<file path="src/rtl/fifo_rd_pkg.sv">
// Shared constants and helpers for the FIFO read-side unload stage.
// The statistics counters are compiled in only with FIFO_RD_STATS_EN defined.
package fifo_rd_pkg;

   localparam int unsigned DATA_WIDTH_DEF = 8;
   localparam int unsigned SKID_DEPTH_DEF = 3;
   localparam int unsigned STAT_W         = 32;
   localparam logic [STAT_W-1:0] STAT_MAX = '1;

   // Bits needed to index 'value' entries; never less than one.
   function automatic int unsigned clog2(input int unsigned value);
      int unsigned w;
      w = 1;
      while ((32'd1 << w) < value) w++;
      return w;
   endfunction

endpackage

</file>
<file path="src/rtl/fifo_rd_stream_if.sv">
// FIFO read port plus valid/ready output stream seen by fifo_rd_stream.
// master = the unload stage, slave = FIFO read side and downstream sink.
interface fifo_rd_stream_if
   import fifo_rd_pkg::*;
#(
   parameter int unsigned DATA_WIDTH = DATA_WIDTH_DEF
) ();

   logic                  r_empty;
   logic                  r_en;
   logic                  r_valid;
   logic [DATA_WIDTH-1:0] r_data;
   logic                  m_valid;
   logic [DATA_WIDTH-1:0] m_data;
   logic                  m_ready;

   modport master (
      input  r_empty, r_valid, r_data, m_ready,
      output r_en, m_valid, m_data
   );

   modport slave (
      output r_empty, r_valid, r_data, m_ready,
      input  r_en, m_valid, m_data
   );

endinterface

</file>
<file path="src/rtl/fifo_rd_skid_buf.sv">
// Circular skid buffer: storage, wrapping pointers and occupancy count.
// Depth need not be a power of two; pointers wrap explicitly.
module fifo_rd_skid_buf
   import fifo_rd_pkg::*;
#(
   parameter int unsigned DATA_WIDTH = DATA_WIDTH_DEF,
   parameter int unsigned SKID_DEPTH = SKID_DEPTH_DEF
) (
   input  logic                                  clk,
   input  logic                                  rst_n,
   input  logic                                  i_wr_en,
   input  logic [DATA_WIDTH-1:0]                 i_wr_data,
   input  logic                                  i_rd_en,
   output logic [clog2(SKID_DEPTH + 1)-1:0]      o_count,
   output logic [DATA_WIDTH-1:0]                 o_rd_data_c
);

   localparam int unsigned PTR_W = clog2(SKID_DEPTH);
   localparam int unsigned CNT_W = clog2(SKID_DEPTH + 1);

   logic [DATA_WIDTH-1:0] r_mem [SKID_DEPTH];
   logic [PTR_W-1:0]      r_wr_ptr;
   logic [PTR_W-1:0]      r_rd_ptr;
   logic [CNT_W-1:0]      r_count;

   function automatic logic [PTR_W-1:0] ptr_inc(input logic [PTR_W-1:0] p);
      return (p == PTR_W'(SKID_DEPTH - 1)) ? '0 : p + PTR_W'(1);
   endfunction

   always_ff @(posedge clk or negedge rst_n) begin
      if (!rst_n) begin
         r_wr_ptr <= '0;
         r_rd_ptr <= '0;
         r_count  <= '0;
         for (int i = 0; i < int'(SKID_DEPTH); i++) r_mem[i] <= '0;
      end else begin
         if (i_wr_en) begin
            // Credit accounting upstream must never let a capture hit a full buffer.
            assert (r_count != CNT_W'(SKID_DEPTH));
            r_mem[r_wr_ptr] <= i_wr_data;
            r_wr_ptr        <= ptr_inc(r_wr_ptr);
         end
         if (i_rd_en) r_rd_ptr <= ptr_inc(r_rd_ptr);
         case ({i_wr_en, i_rd_en})
            2'b10:   r_count <= r_count + CNT_W'(1);
            2'b01:   r_count <= r_count - CNT_W'(1);
            default: r_count <= r_count;
         endcase
      end
   end

   assign o_count     = r_count;
   assign o_rd_data_c = r_mem[r_rd_ptr];

endmodule

</file>
<file path="src/rtl/fifo_rd_stream.sv">
// Read-side unload stage: pops the async FIFO under credit control and presents a
// valid/ready stream. Optional statistics counters with FIFO_RD_STATS_EN.
module fifo_rd_stream
   import fifo_rd_pkg::*;
#(
   parameter int unsigned DATA_WIDTH = DATA_WIDTH_DEF,
   parameter int unsigned SKID_DEPTH = SKID_DEPTH_DEF
) (
   input  logic              r_clk,
   input  logic              r_rst_n,
`ifdef FIFO_RD_STATS_EN
   input  logic              stat_clr,
   output logic [STAT_W-1:0] stat_words,
   output logic [STAT_W-1:0] stat_stall,
`endif
   fifo_rd_stream_if.master  bus
);

   localparam int unsigned CNT_W = clog2(SKID_DEPTH + 1);

   logic [CNT_W-1:0] w_count;
   logic [CNT_W:0]   w_occ;
   logic             w_credit;
   logic             w_xfer;
   logic             r_inflight;

   // Pop only when occupancy plus the word already in flight leaves room.
   assign w_occ    = (CNT_W + 1)'(w_count) + (CNT_W + 1)'(r_inflight);
   assign w_credit = !bus.r_empty && (w_occ < (CNT_W + 1)'(SKID_DEPTH));

   assign bus.r_en    = r_rst_n && w_credit;
   assign bus.m_valid = (w_count != '0);
   assign w_xfer      = bus.m_valid && bus.m_ready;

   always_ff @(posedge r_clk or negedge r_rst_n) begin
      if (!r_rst_n) r_inflight <= 1'b0;
      else          r_inflight <= w_credit;
   end

   fifo_rd_skid_buf #(
      .DATA_WIDTH (DATA_WIDTH),
      .SKID_DEPTH (SKID_DEPTH)
   ) u_buf (
      .clk         (r_clk),
      .rst_n       (r_rst_n),
      .i_wr_en     (bus.r_valid),
      .i_wr_data   (bus.r_data),
      .i_rd_en     (w_xfer),
      .o_count     (w_count),
      .o_rd_data_c (bus.m_data)
   );

`ifdef FIFO_RD_STATS_EN
   logic [STAT_W-1:0] r_stat_words;
   logic [STAT_W-1:0] r_stat_stall;

   // Saturating counters; clear wins over any increment in the same cycle.
   always_ff @(posedge r_clk or negedge r_rst_n) begin
      if (!r_rst_n) begin
         r_stat_words <= '0;
         r_stat_stall <= '0;
      end else if (stat_clr) begin
         r_stat_words <= '0;
         r_stat_stall <= '0;
      end else begin
         if (w_xfer && (r_stat_words != STAT_MAX))
            r_stat_words <= r_stat_words + STAT_W'(1);
         if (bus.m_valid && !bus.m_ready && (r_stat_stall != STAT_MAX))
            r_stat_stall <= r_stat_stall + STAT_W'(1);
      end
   end

   assign stat_words = r_stat_words;
   assign stat_stall = r_stat_stall;
`else
   // Statistics absent: datapath above is unchanged.
`endif

endmodule
</file>
<file path="src/flat_wrapper.sv">
// flat-port wrapper written by rule: the top's interface ports become plain ports
module fifo_rd_stream_flat import fifo_rd_pkg::*;
#(
   parameter int unsigned DATA_WIDTH = DATA_WIDTH_DEF,
   parameter int unsigned SKID_DEPTH = SKID_DEPTH_DEF
)
  (r_clk, r_rst_n, bus_r_empty, bus_r_valid, bus_r_data, bus_m_ready, bus_r_en, bus_m_valid, bus_m_data);
  fifo_rd_stream_if #(.DATA_WIDTH(DATA_WIDTH)) bus_i ();
  input  logic r_clk;
  input  logic r_rst_n;
  input wire logic [$bits(bus_i.r_empty)-1:0] bus_r_empty;
  input wire logic [$bits(bus_i.r_valid)-1:0] bus_r_valid;
  input wire logic [$bits(bus_i.r_data)-1:0] bus_r_data;
  input wire logic [$bits(bus_i.m_ready)-1:0] bus_m_ready;
  output wire logic [$bits(bus_i.r_en)-1:0] bus_r_en;
  output wire logic [$bits(bus_i.m_valid)-1:0] bus_m_valid;
  output wire logic [$bits(bus_i.m_data)-1:0] bus_m_data;
  assign bus_i.r_empty = bus_r_empty;
  assign bus_i.r_valid = bus_r_valid;
  assign bus_i.r_data = bus_r_data;
  assign bus_i.m_ready = bus_m_ready;
  assign bus_r_en = bus_i.r_en;
  assign bus_m_valid = bus_i.m_valid;
  assign bus_m_data = bus_i.m_data;
  fifo_rd_stream #(.DATA_WIDTH(DATA_WIDTH), .SKID_DEPTH(SKID_DEPTH)) u_core (.r_clk(r_clk), .r_rst_n(r_rst_n), .bus(bus_i));
endmodule
</file>
<file path="config.mk">
export PLATFORM = asap7
export DESIGN_NAME = fifo_rd_stream_flat
export DESIGN_NICKNAME = d
export VERILOG_FILES = /design/src/rtl/fifo_rd_pkg.sv /design/src/rtl/fifo_rd_stream_if.sv /design/src/rtl/fifo_rd_skid_buf.sv /design/src/rtl/fifo_rd_stream.sv /design/src/flat_wrapper.sv
export SDC_FILE = /design/constraint.sdc
export NUM_CORES = 1
export LEC_CHECK = 0
export ABC_AREA = 1
export BUFFER_PORTS_ARGS = -buffer_cell BUFx2_ASAP7_75t_R
export CAP_MARGIN = 20
export CORE_ASPECT_RATIO = 1.4
export CORE_MARGIN = 3
export CORE_UTILIZATION = 30
export CORNER = BC
export DETAILED_ROUTE_END_ITERATION = 7
export HOLD_SLACK_MARGIN = 6.0
export PLACE_DENSITY = 0.59
export SLEW_MARGIN = 30
export SYNTH_ARGS = -nofsm -noshare
export SYNTH_HDL_FRONTEND = slang
export SYNTH_SLANG_ARGS = --single-unit
export TNS_END_PERCENT = 5
</file>
<file path="constraint.sdc">
# times in ps, capacitances in fF
create_clock -name r_clk -period 176 [get_ports r_clk]
set_input_delay 0 -clock r_clk [delete_from_list [all_inputs] [get_ports r_clk]]
set_output_delay 0 -clock r_clk [all_outputs]
set_load 2 [all_outputs]
</file>
==> impl_summary.md, run 1 <==
Status
The run finished, with violations left. The final reports fail on setup timing.

Detailed routing
The M4 routed wirelength is 36 um. After detailed routing, the number of vias per cell comes to 4.773. Summing over every cut layer, the via total after detailed routing is 1661.

The routed length per instance is 1.397 um. For this run, the detailed router's first-pass iteration total came to 4. Wires add up to 486 um. The count of nets left with antenna violations once routing finished came out at 0. For this block, wires on M2 add up to 182 um. The violation count after the first detailed-routing iteration is 25. For this run, design rule violations remaining after detail routing come to 0. After detailed routing, the M3 layer carries 232 um of wire.

Synth
The leading area contributor after synthesis is DFFASRHQNx1. After synthesis, the largest area contributor takes up 48.15% of total cell area. Ranked by total cell area, the synthesized netlist is headed by DFFASRHQNx1 (48%), NOR2x1 (11%), AO21x1 (8.6%). A synthesized cell averages 0.1516 um2. The synthesized netlist contains 23 unique library cells. The post-synthesis cell area is 24.41 um2. Synthesis produced 161 cells.

After synthesis the netlist holds a flip-flop and latch count of 31. For this run, the number of Yosys warnings is 1. The share of synthesized area occupied by flip-flops and latches is 48.15%.

CTS
The clock-pin slew on the worst setup and hold paths is 24 ps. The TritonCTS buffer count is 5. The tree built by TritonCTS fans out to 31 sinks. At the later pin of the worst-skew pair, clock insertion delay measures 38 ps. The maximum count of clock buffers along a single path is 2. The cell sitting at the root of the clock tree is a BUFx2. The level count of the clock H-tree is 2.

TritonCTS built the clock tree.

Placed design
After legalization and detailed placement, the total HPWL measured 328.9 um. The number of port buffers is 22. At the end of routability-driven placement, the weighted congestion stood at 0.5149. The setup slack at placement is 25.53 ps.

Cells and area
The most frequent standard cell in the layout excluding fill and tap cells is BUFx2. The library cells used most frequently in the layout, excluding fill and tap cells, are BUFx2 (68), NOR2x1 (31), DFFASRHQNx1 (31), TIEHIx1 (31), AO21x1 (24). The fraction of final layout cells with drive strength greater than 1 is 37.87%. The net count reported at finish is 284. The number of antenna diodes in the final layout is 0. Compared with the post-synthesis result, the final layout area differs by 37.28%.

STA
Clock skew on the completed layout was measured at 2.610 ps. The minimum clock period after layout is 176.1 ps. For the final routed database, the setup TNS stands at -0.08654 ps. The part of the cycle the worst path needs is 100.0%. The worst slew margin relative to its limit is 73.45%. For this run, the top clock speed supported by timing is 5.680 GHz. The count of endpoints failing hold in the final timing report was 0. Across all setup checks in the final design, the least slack found is -0.05498 ps. The number of pins with negative max-slew slack in the final report is 0. Setup violations remaining at the end of the flow were counted as 2. Setup repair after global routing could not meet its margin everywhere. The pin slew with the least headroom to its limit is 84.97 ps.

Global routing
In the global route stage, overall resource usage came out at 2.753%. The global-route wire length before repair is 796 um. After global routing the overflow that remains totals 0. The via count of the first global-routing pass came to 1735.

The pin count of the biggest net entering global routing is 26.

Worst setup path
The critical path class is reg2out. The worst reg-to-reg setup slack is 6 ps. The worst reg2reg path depth is 7. The largest driver fanout on the critical path is 5. For the worst setup path, the data arrival time is 176 ps.

Data on the critical path is required at its endpoint by 176 ps. The endpoint class of the critical path is an output port. The worst setup path is launched from a flip-flop.

Run
Across the run, the number of max-cap violations was 0.

Power
IR analysis of the VDD net gives a maximum drop of 6.465 mV. The total power divided by cell area is 49580 nW/um2. The analysis attributes to cell leakage a power of 14.73 nW.

Min path
In this run the worst hold path is classified as in2reg. The number of cells on the worst hold path is 4.

Floorplanning
For this configuration, the core starts out at a cell density of 31.47%. The die is 13.62 um wide. The floorplan has 38 rows. The placeable core region is 77.57 um2. The overall die height is 16.67 um. The number of top-level pins is 23.

The area of the die is 227.1 um2.
## per-stage QoR
step | area, um2 | cells | hold slack [ps] | power, W | util (%)
3_3_place_gp | 28.56 | 287 | 13.15 | 0.001347 | 36.82
3_5_place_dp | 28.56 | 287 | 13.66 | 0.001351 | 36.82
4_1_cts | 33.42 | 348 | 6.540 | 0.001663 | 43.08
2_1_floorplan | 25.72 | 191 | -16.90 | 0.001248 | -
6_report | 33.50 | 348 | 7.212 | 0.001661 | 43.20
5_1_grt | 33.50 | 348 | 6.827 | 0.001738 | 43.20
## Yosys cell counts, drive strengths merged
cell and number:
AND2 2, XOR2 1, INV 24, TIEHI 1, AOI211 1, DFFASRHQN 31
BUF 9, NOR3 2, AOI21 4, NOR2 31, XNOR2 1, AOI22 8
AND3 3, NAND2 4, NAND3 2, OAI21 9, AO21 28
## kinds of logic (layout without fill, tap and decap cells)
kind of cell,Yosys count,count (layout),share of synthesized area [%]
buf+inv,33,113,10.93
flops,31,31,48.15
xor+xnor,2,2,1.314
other cells,1,31,0.1792
simple gates,44,45,17.44
compound gates,50,50,21.98
## worst paths after layout
| kind | start | to |
|---|---|---|
| max in group asynchronous | r_rst_n | u_core.u_buf.r_mem[11]$_DFFE_PN0P_ |
| hold / removal | bus_r_valid | u_core.u_buf.r_wr_ptr[1]$_DFFE_PN0P_ |
| setup reg to reg | u_core.u_buf.o_count[0]$_DFFE_PN0P_ | u_core.u_buf.o_count[1]$_DFFE_PN0P_ |
| hold reg to reg | u_core.u_buf.r_mem[11]$_DFFE_PN0P_ | u_core.u_buf.r_mem[11]$_DFFE_PN0P_ |
| min in group asynchronous | r_rst_n | u_core.u_buf.r_mem[13]$_DFFE_PN0P_ |
| setup / recovery | u_core.u_buf.r_rd_ptr[0]$_DFFE_PN0P_ | bus_m_data[6] |
## cell type report
cell class                      instances  area, um2
Multi-Input combinational cell         97      10.15
Inverter                               24      1.094
Tap cell                               76      2.216
Sequential cell                        31      11.75
Fill cell                             452      44.06
Timing Repair Buffer                   81      6.167
Tie cell                               31      1.356
Clock buffer                            6     0.5978
Clock inverter                          2     0.1750
## critical path, stage by stage (launching register included)
cell	delay, ps
DFFASRHQNx1	57
BUFx3	20
NOR2x2	15
AOI22x1	17
OAI21x1	10
BUFx3	16
## what timing repair did
item                                    4_1_cts  5_1_grt
setup buffers                                 5        0
endpoints found under the setup margin        8       10
resized for setup                             3        6
hold endpoints to repair                     62        0
pin swaps                                     0       10
hold buffers                                 47        0
gates cloned                                  1        0
## per-layer routing
| layer | track usage (%) | part of all wire, % | vias to the layer above |
|---|---|---|---|
| M7 | 0 | 0 | - |
| M6 | 0 | 0 | 0 |
| M5 | 1.785 | 7.2 | 0 |
| M4 | 0.9400 | 7.4 | 18 |
| M3 | 5.279 | 48 | 56 |
| M2 | 5.478 | 37 | 883 |
| M1 | - | - | 704 |
## power by group
part / internal (W) / leakage, nW / switching (W)
Combinational: 0.000461 / 10.6 / 0.000453
Sequential: 0.000445 / 3.55 / 0.000117
Clock: 0.0000837 / 0.576 / 0.000101
## state kept, by name, summed over array words and instances, names as in the netlist
register	count
u_core.u_buf.o_count	2
u_core.r_inflight	1
u_core.u_buf.r_rd_ptr	2
u_core.u_buf.r_mem	24
u_core.u_buf.r_wr_ptr	2
(Power assumes the default switching activity.)
==> inputs of run 2 (changes only) <==
--- a/config.mk
+++ b/config.mk
@@ -11,9 +11,9 @@
 export CORE_ASPECT_RATIO = 1.4
 export CORE_MARGIN = 3
-export CORE_UTILIZATION = 30
+export CORE_UTILIZATION = 58
 export CORNER = BC
 export DETAILED_ROUTE_END_ITERATION = 7
-export HOLD_SLACK_MARGIN = 6.0
-export PLACE_DENSITY = 0.59
+export HOLD_SLACK_MARGIN = 12.0
+export PLACE_DENSITY = 0.91
 export SLEW_MARGIN = 30
 export SYNTH_ARGS = -nofsm -noshare
==> constraint.sdc (replaced) <==
# times in ps, capacitances in fF
create_clock -name r_clk -period 176 [get_ports r_clk]
set_input_delay 26.4 -clock r_clk [delete_from_list [all_inputs] [get_ports r_clk]]
set_output_delay 26.4 -clock r_clk [all_outputs]
set_load 2 [all_outputs]
==> run 2 against run 1 <==
  * The flow still finishes with violations (setup timing)
  * Global-route usage is 0.73 points higher
  * Clock-buffer cell count grew 1
  * Final cell count is 15% lower
  * Clock skew is essentially flat
  * Via count is 4.1% lower
  * Critical path depth stayed put
  * Die area decreased by 31%
  * Non-clock buffer count decreased by 31
  * Clock power is 8% higher
  * Critical path type unchanged
  * Critical endpoint is now bus_m_data[5]
  * Largest power group unchanged
==> impl_summary.md, run 2 (synthesized netlist as in run 1, its figures left out) <==
Worst setup path
The worst reg-to-reg setup slack is 25 ps. The number of cells on the worst reg-to-reg path is 5. The slowest stage of the critical path belongs to the cell DFFASRHQNx1. STA classifies the critical path endpoint as an output port.

STA classifies the critical path startpoint as a flip-flop. The worst path required time is 150 ps. In this design, the stage delay of the slowest critical-path cell is 57 ps.

The largest driver fanout on the critical path is 5. The worst setup path is of the reg2out kind. In this run the critical register-to-register path is captured at u_core.u_buf.o_count[1]$_DFFE_PN0P_. For the worst setup path, the data arrival time is 171 ps. The signal on the critical path passes through BUFx6f -> NAND2x1 -> BUFx3 -> OAI21x1 -> BUFx3. Tracing the worst setup path back leads to its startpoint at u_core.u_buf.r_rd_ptr[0]$_DFFE_PN0P_. The most critical setup path has its endpoint at bus_m_data[5]. The most used cell along the critical path is BUFx3. In this run the critical register-to-register path is launched from u_core.u_buf.o_count[1]$_DFFE_PN0P_.

STA
Setup repair after global routing could not meet its margin everywhere. The number of pins with negative max-slew slack in the final report is 0. The clock tree skew after final layout is 2.576 ps.

The worst pin sits at a relative slew slack of 77.33%. The pin slew with the least headroom to its limit is 72.56 ps. The setup slack after layout is -21.51 ps. The count of endpoints failing hold in the final timing report is 0. Setup violations remaining at the end of the flow were counted as 9. For the finished layout, the period the worst path requires is 197.5 ps. The upper clock frequency limit is 5.063 GHz. The part of the cycle the worst path needs is 112.2%.

Detailed routing
After detailed routing, the total wire length is 438 um. The highest metal layer with signal wires is M5. The routed layout has 1593 vias. The detailed-routing iteration count for the pre-antenna-repair pass is 3. The violation count after the first detailed-routing iteration is 60. The ratio of routed vias to standard cells is 5.400. Dividing the detail-routed wire length by the instance count gives 1.485 um.

The count of nets left with antenna violations once routing finished came out at 0. For this run, design rule violations remaining after detail routing come to 0. Wire segments on M4 add up to 57 um in the final route. The wire length the detailed router placed on M2 is 142 um. Wire segments on M3 add up to 219 um in the final route.

Power
The share of total power dissipated in combinational logic is 53.0%. Registers are responsible for 34.9% of the overall power. The power share of the clock group is 12.1%. The switching share of power is 39.83%.

In this run the power density over the cells is 52850 nW/um2. The total internal power is 0.0009819 W. The power dissipated by switching net loads is 0.0006500 W. The analysis attributes to cell leakage a power of 13.85 nW. The worst supply voltage drop on vdd is 21.95 mV.

Status
The final reports fail on setup timing. The flow ran to the end, but the final reports show violations.

CTS
The number of clock sinks seen by CTS is 31. The clock-pin slew on the worst setup and hold paths is 23 ps. Clock latency on the worst-skew pair, taken at its later pin, is 37 ps. The TritonCTS buffer count is 5. The level count of the clock H-tree is 2. The maximum count of clock buffers along a single path is 2. The tree is rooted in a BUFx2. The CTS tree is built.

Floorplanning
23 I/O pins were placed. The die span in x is 11.48 um. The die covers 157.0 um2. The overall die height is 13.68 um. The placeable core region is 39.76 um2. The initialized floorplan defines 27 standard-cell rows. The starting density of the core is 61.39%.

Run
The number of violations of the max-capacitance limit is 0.

Cells and area
Leaving out fill and tap cells, the most frequent cell in the layout is BUFx2. The number of filler cells placed in the layout is 208. In the final layout, the multi-input gates occupy 10.09 um2. The number of antenna cells inserted is 0. The fraction of final layout cells with drive strength greater than 1 is 29.46%.

The register name with the most flops is u_core.u_buf.r_mem. The library cells used most frequently in the layout, excluding fill and tap cells, are BUFx2 (35), NOR2x1 (31), DFFASRHQNx1 (31), TIEHIx1 (31), AO21x1 (24). The flip-flop count of the largest register, all copies and words added is 24. The register area is 11.75 um2. The synthesis-to-layout area growth is 26.52%. At the end of the flow the core is filled with cells to 77.67%. The count of cells in the finished layout, fillers not included, comes to 295. The net count reported at finish is 253.

The final design area excluding fillers is 30.88 um2.

Global routing
The global-route wire length before repair is 701 um. The via count of the first global-routing pass is 1525. Across every metal layer, demand over resource in global routing totals 3.484%. For this run the aggregate overflow at the end of global routing stands at 0. Entering global routing, the biggest net connects 32 pins.

Placed design
The number of port buffers is 22. Including well taps, the total number of placed cells is 267. The post-place instance area is 28.21 um2. The placer's final routability congestion estimate is 0.4951. The total half-perimeter wirelength after legalization and detailed placement is 325.1 um.

Min path
The tightest min-delay check is of the in2reg type.
==> run 2: cell count changes in the layout (fill, tap and decap cells not counted), sizes merged <==
| cell | previous run | this run |
|---|---|---|
| INV | 26 | 25 |
| BUF | 87 | 57 |
==> run 2: timing repair <==
item,in CTS,in global routing
setup buffers,4,0
cloned,1,0
hold endpoints to repair,56,6
gates resized for setup,9,1
pin swaps,2,2
setup endpoints to repair,10,10
hold buffers,11,4
==> run 2: worst max-delay path: cells and delay by family (launching register included) <==
| kind | cells | cell delay [ps] |
|---|---|---|
| buffers and inverters | 3 | 55 |
| AOI/OAI and AO/OA | 1 | 9 |
| and+or+nand+nor | 1 | 11 |
| DFF | 1 | 57 |
==> run 2: cell type report <==
type	instances	area share, %
flip-flops and latches	31	38.05
multi-input cells	97	32.67
tie cells	31	4.391
inverters	24	3.541
clock inverters	1	0.2361
well taps	54	5.099
repair buffers	50	13.50
clock buffers	7	2.502
==> run 2: how the worst min path moves through the flow <==
stage                             start                                  to  cells past startpoint
after floorplan                 r_rst_n         u_core.r_inflight$_DFF_PN0_                      0
after global placement      bus_r_empty         u_core.r_inflight$_DFF_PN0_                      2
after detailed placement    bus_r_empty         u_core.r_inflight$_DFF_PN0_                      2
after CTS                 bus_r_data[4]  u_core.u_buf.r_mem[12]$_DFFE_PN0P_                      3
after global routing      bus_r_data[0]   u_core.u_buf.r_mem[8]$_DFFE_PN0P_                      3
final                     bus_r_data[0]   u_core.u_buf.r_mem[8]$_DFFE_PN0P_                      3
==> run 2: per-layer routing <==
layer / GRT usage (%) / vias to the layer above
M5: 1.402 / 0
M6: 0 / 0
M7: 0 / -
M2: 6.169 / 853
M4: 2.338 / 21
M1: - / 642
M3: 7.115 / 77
==> run 2: power groups by stage <==
stage	sequential, W	combinational (W)	clock (W)
floorplan	0.000545	0.000703	0
global placement	0.000575	0.000782	0
detailed placement	0.000579	0.000789	0
CTS	0.000569	0.000865	0.000199
global route	0.000577	0.000910	0.000208
finish	0.000569	0.000865	0.000198
==> run 2: metrics by stage <==
stage                     hold slack (ps)  power (W)  TNS, ps  setup slack, ps
after global routing                12.15   0.001695   -244.2           -27.49
after CTS                           12.87   0.001633   -180.2           -21.20
after detailed placement            39.81   0.001368        0            13.21
final                               13.66   0.001632   -181.6           -21.51
after floorplan                     9.497   0.001248        0            35.25
after global placement              39.38   0.001358        0            15.38
==> inputs of run 3 (changes only) <==
- CAP_MARGIN: 20 -> unset
- CTS_CLUSTER_SIZE: unset -> 16
- RECOVER_POWER: unset -> 25
==> run 3 against run 2 <==
  * Register-to-register slack about the same
  * First-iteration DRC count unchanged
  * The run still ends with setup timing unresolved
  * Clock-buffer cell count unchanged
  * Total power about the same
  * Final cell count unchanged
  * Worst hold slack unchanged
  * Global-route usage unchanged
  * Routed wire length unchanged
==> impl_summary.md, run 3 (synthesized netlist as in run 1, its figures left out) <==
Worst setup path
The critical path class is reg2out. The critical path goes through BUFx6f -> NAND2x1 -> BUFx3 -> OAI21x1 -> BUFx3. On the critical path, the stage with the largest delay is an instance of DFFASRHQNx1. The largest driver fanout on the critical path is 5. At the worst endpoint, the required time is 150 ps. The worst reg2reg path depth is 5. The startpoint of the lowest-slack register-to-register path is u_core.u_buf.o_count[1]$_DFFE_PN0P_. In this run the critical register-to-register path is captured at u_core.u_buf.o_count[1]$_DFFE_PN0P_. The largest single stage delay on the critical path is 57 ps. Data on the critical path arrives at its endpoint at 171 ps.

The endpoint class of the critical path is an output port. STA classifies the critical path startpoint as a flip-flop. Among the stages of the critical path, the cell type that occurs most often is BUFx3. The worst reg-to-reg setup slack is 25 ps.

Min path
The path class of the tightest hold or removal check is in2reg. The number of cells on the worst hold path is 3. The endpoint of the worst hold-timing path is u_core.u_buf.r_mem[8]$_DFFE_PN0P_.

The source of the worst hold timing path is bus_r_data[0].

Detailed routing
The detailed router put a total of 142 um of wire on M2. Summed over all nets, wire length on M3 after detailed routing comes to 219 um. In the routed layout, each cell is associated on average with a via count of 5.400. The vias after detailed routing is 1593. The first detailed-routing pass ran for 3 iterations.

The detailed router used layers up to and including M5. Summed over all layers, the routed wires come to 438 um. The first routing iteration left 60 violations. The routed length per instance is 1.485 um.

The DRC violation count after routing is 0. The M4 routed wirelength is 57 um. The antenna violation net count after detailed routing is 0.

STA
Setup repair after global routing could not meet its margin everywhere. The final-report setup violation count is 9. The number of pins with negative max-slew slack in the final report is 0. The count of endpoints failing hold in the final timing report is 0. The minimum clock period after layout is 197.5 ps. The upper clock frequency limit is 5.063 GHz.

The clock tree skew after final layout is 2.576 ps. Hold timing on the final database bottoms out at a slack of 13.66 ps. Setup slack on the critical path of the routed design comes to -21.51 ps.

The part of the cycle the worst path needs is 112.2%. Headroom to the max-slew limit came out at 68.49%. At the pin with the least slew margin, the transition time is 100.8 ps.

Placed design
After detailed placement, the design holds a cell count of 267. The total half-perimeter wirelength after legalization and detailed placement is 325.1 um. Before CTS, the worst setup slack after placement is 13.21 ps. Port buffering added 22 buffers. Once placement finished, the instance area stood at 28.21 um2. The congestion estimate from routability-driven global placement came to 0.4951.

Cells and area
The number of antenna cells inserted is 0. For this run, the number of standard cells in the final layout without fillers is 295. The synthesis-to-layout area growth is 26.46%. The most frequent standard cell in the layout excluding fill and tap cells is BUFx2. The flip-flop count of the largest register, all copies and words added is 24. Fill cells in the final layout number 207. After routing the design area is 30.87 um2. The top cell types in the final layout, fill and taps aside, are BUFx2 (36), NOR2x1 (31), DFFASRHQNx1 (31), TIEHIx1 (31), AO21x1 (24). The utilization of the core after routing is 77.63%. The net count reported at finish is 253.

The fraction of final layout cells with drive strength greater than 1 is 29.46%. The register name with the most flops is u_core.u_buf.r_mem.

Status
The run finished, with violations left. The checks that failed: setup timing.

Floorplanning
Pin placement for this block handled 23 I/O pins. After floorplanning, the core was divided into 27 placement rows. For this configuration, the core starts out at a cell density of 61.39%. The area of the die is 157.0 um2. The die span in x is 11.48 um.

The die is 13.68 um tall. After floorplanning, the core was sized to cover 39.76 um2.

CTS
The H-tree generated during clock tree synthesis spans 2 levels. The clock insertion delay at the later pin of the skew report is 37 ps. The clock passes through at most 2 buffers.

Buffers inserted during clock tree synthesis total 5. CTS saw 31 sinks. The clock-pin slew on the worst setup and hold paths is 23 ps.

TritonCTS built the clock tree. The clock root buffer is BUFx2.

Global routing
For this run the aggregate overflow at the end of global routing stands at 0. The first global-routing pass estimated 701 um of wire. The via count of the first global-routing pass is 1525. Across every metal layer, demand over resource in global routing totals 3.484%.

The pin count of the biggest net entering global routing is 32.

Power
Dividing total power by cell area gives a power density of 52870 nW/um2. In this run the static leakage power is 13.83 nW. VDD sags by at most 21.95 mV.

Run
The number of violations of the max-capacitance limit is 0.
## run 3: changes by cell type in the layout (fill, tap and decap cells not counted)
cell	delta
BUFx3	-1
BUFx2	+1
## run 3: area by class of cell
| class | count | area [um2] | share of cell area, % |
|---|---|---|---|
| Timing Repair Buffer | 50 | 4.155 | 13.46 |
| Clock inverter | 1 | 0.07290 | 0.2362 |
| Tap cell | 54 | 1.575 | 5.102 |
| Inverter | 24 | 1.094 | 3.543 |
| Clock buffer | 7 | 0.7727 | 2.504 |
| Tie cell | 31 | 1.356 | 4.393 |
| Multi-Input combinational cell | 97 | 10.09 | 32.69 |
| Sequential cell | 31 | 11.75 | 38.07 |
## run 3: where the power goes
part           switching, W  total [W]  internal (W)
Sequential         0.000124   0.000569      0.000445
Combinational      0.000433   0.000865      0.000432
Clock             0.0000929   0.000198      0.000105
Total              0.000650    0.00163      0.000982
## run 3: worst max path at each step
stage | startpoint | to | slack [ps] | cells past startpoint
floorplan | u_core.u_buf.r_rd_ptr[1]$_DFFE_PN0P_ | bus_m_data[0] | 35 | 4
global placement | u_core.u_buf.r_rd_ptr[1]$_DFFE_PN0P_ | bus_m_data[3] | 15 | 5
detailed placement | u_core.u_buf.r_rd_ptr[1]$_DFFE_PN0P_ | bus_m_data[5] | 13 | 5
CTS | u_core.u_buf.r_rd_ptr[0]$_DFFE_PN0P_ | bus_m_data[5] | -21 | 5
global route | u_core.u_buf.r_rd_ptr[0]$_DFFE_PN0P_ | bus_m_data[5] | -27 | 5
finish | u_core.u_buf.r_rd_ptr[0]$_DFFE_PN0P_ | bus_m_data[5] | -22 | 5
## run 3: per-layer routing
metal,vias to the layer above,track usage (%)
M1,642,-
M2,853,6.169
M3,77,7.115
M4,21,2.338
M5,0,1.402
M6,0,0
M7,-,0
## run 3: repair_timing
item	in CTS	in global routing
gates resized for setup	9	1
setup endpoints to repair	10	10
hold buffers	11	4
pin swaps	2	2
hold endpoints to repair	56	6
setup buffers	4	0
gates cloned	1	0
## run 3: critical path, delay by kind of cell (launching register included)
family                 cells  cell delay (ps)
flip-flops                 1               57
buffers and inverters      3               55
AND/OR/NAND/NOR            1               11
AO/OA/AOI/OAI              1                9
## run 3: stage by stage
step	power [W]	setup TNS (ps)
floorplan	0.001248	0
global placement	0.001358	0
detailed placement	0.001368	0
CTS	0.001633	-180.2
global route	0.001695	-244.2
finish	0.001632	-181.6
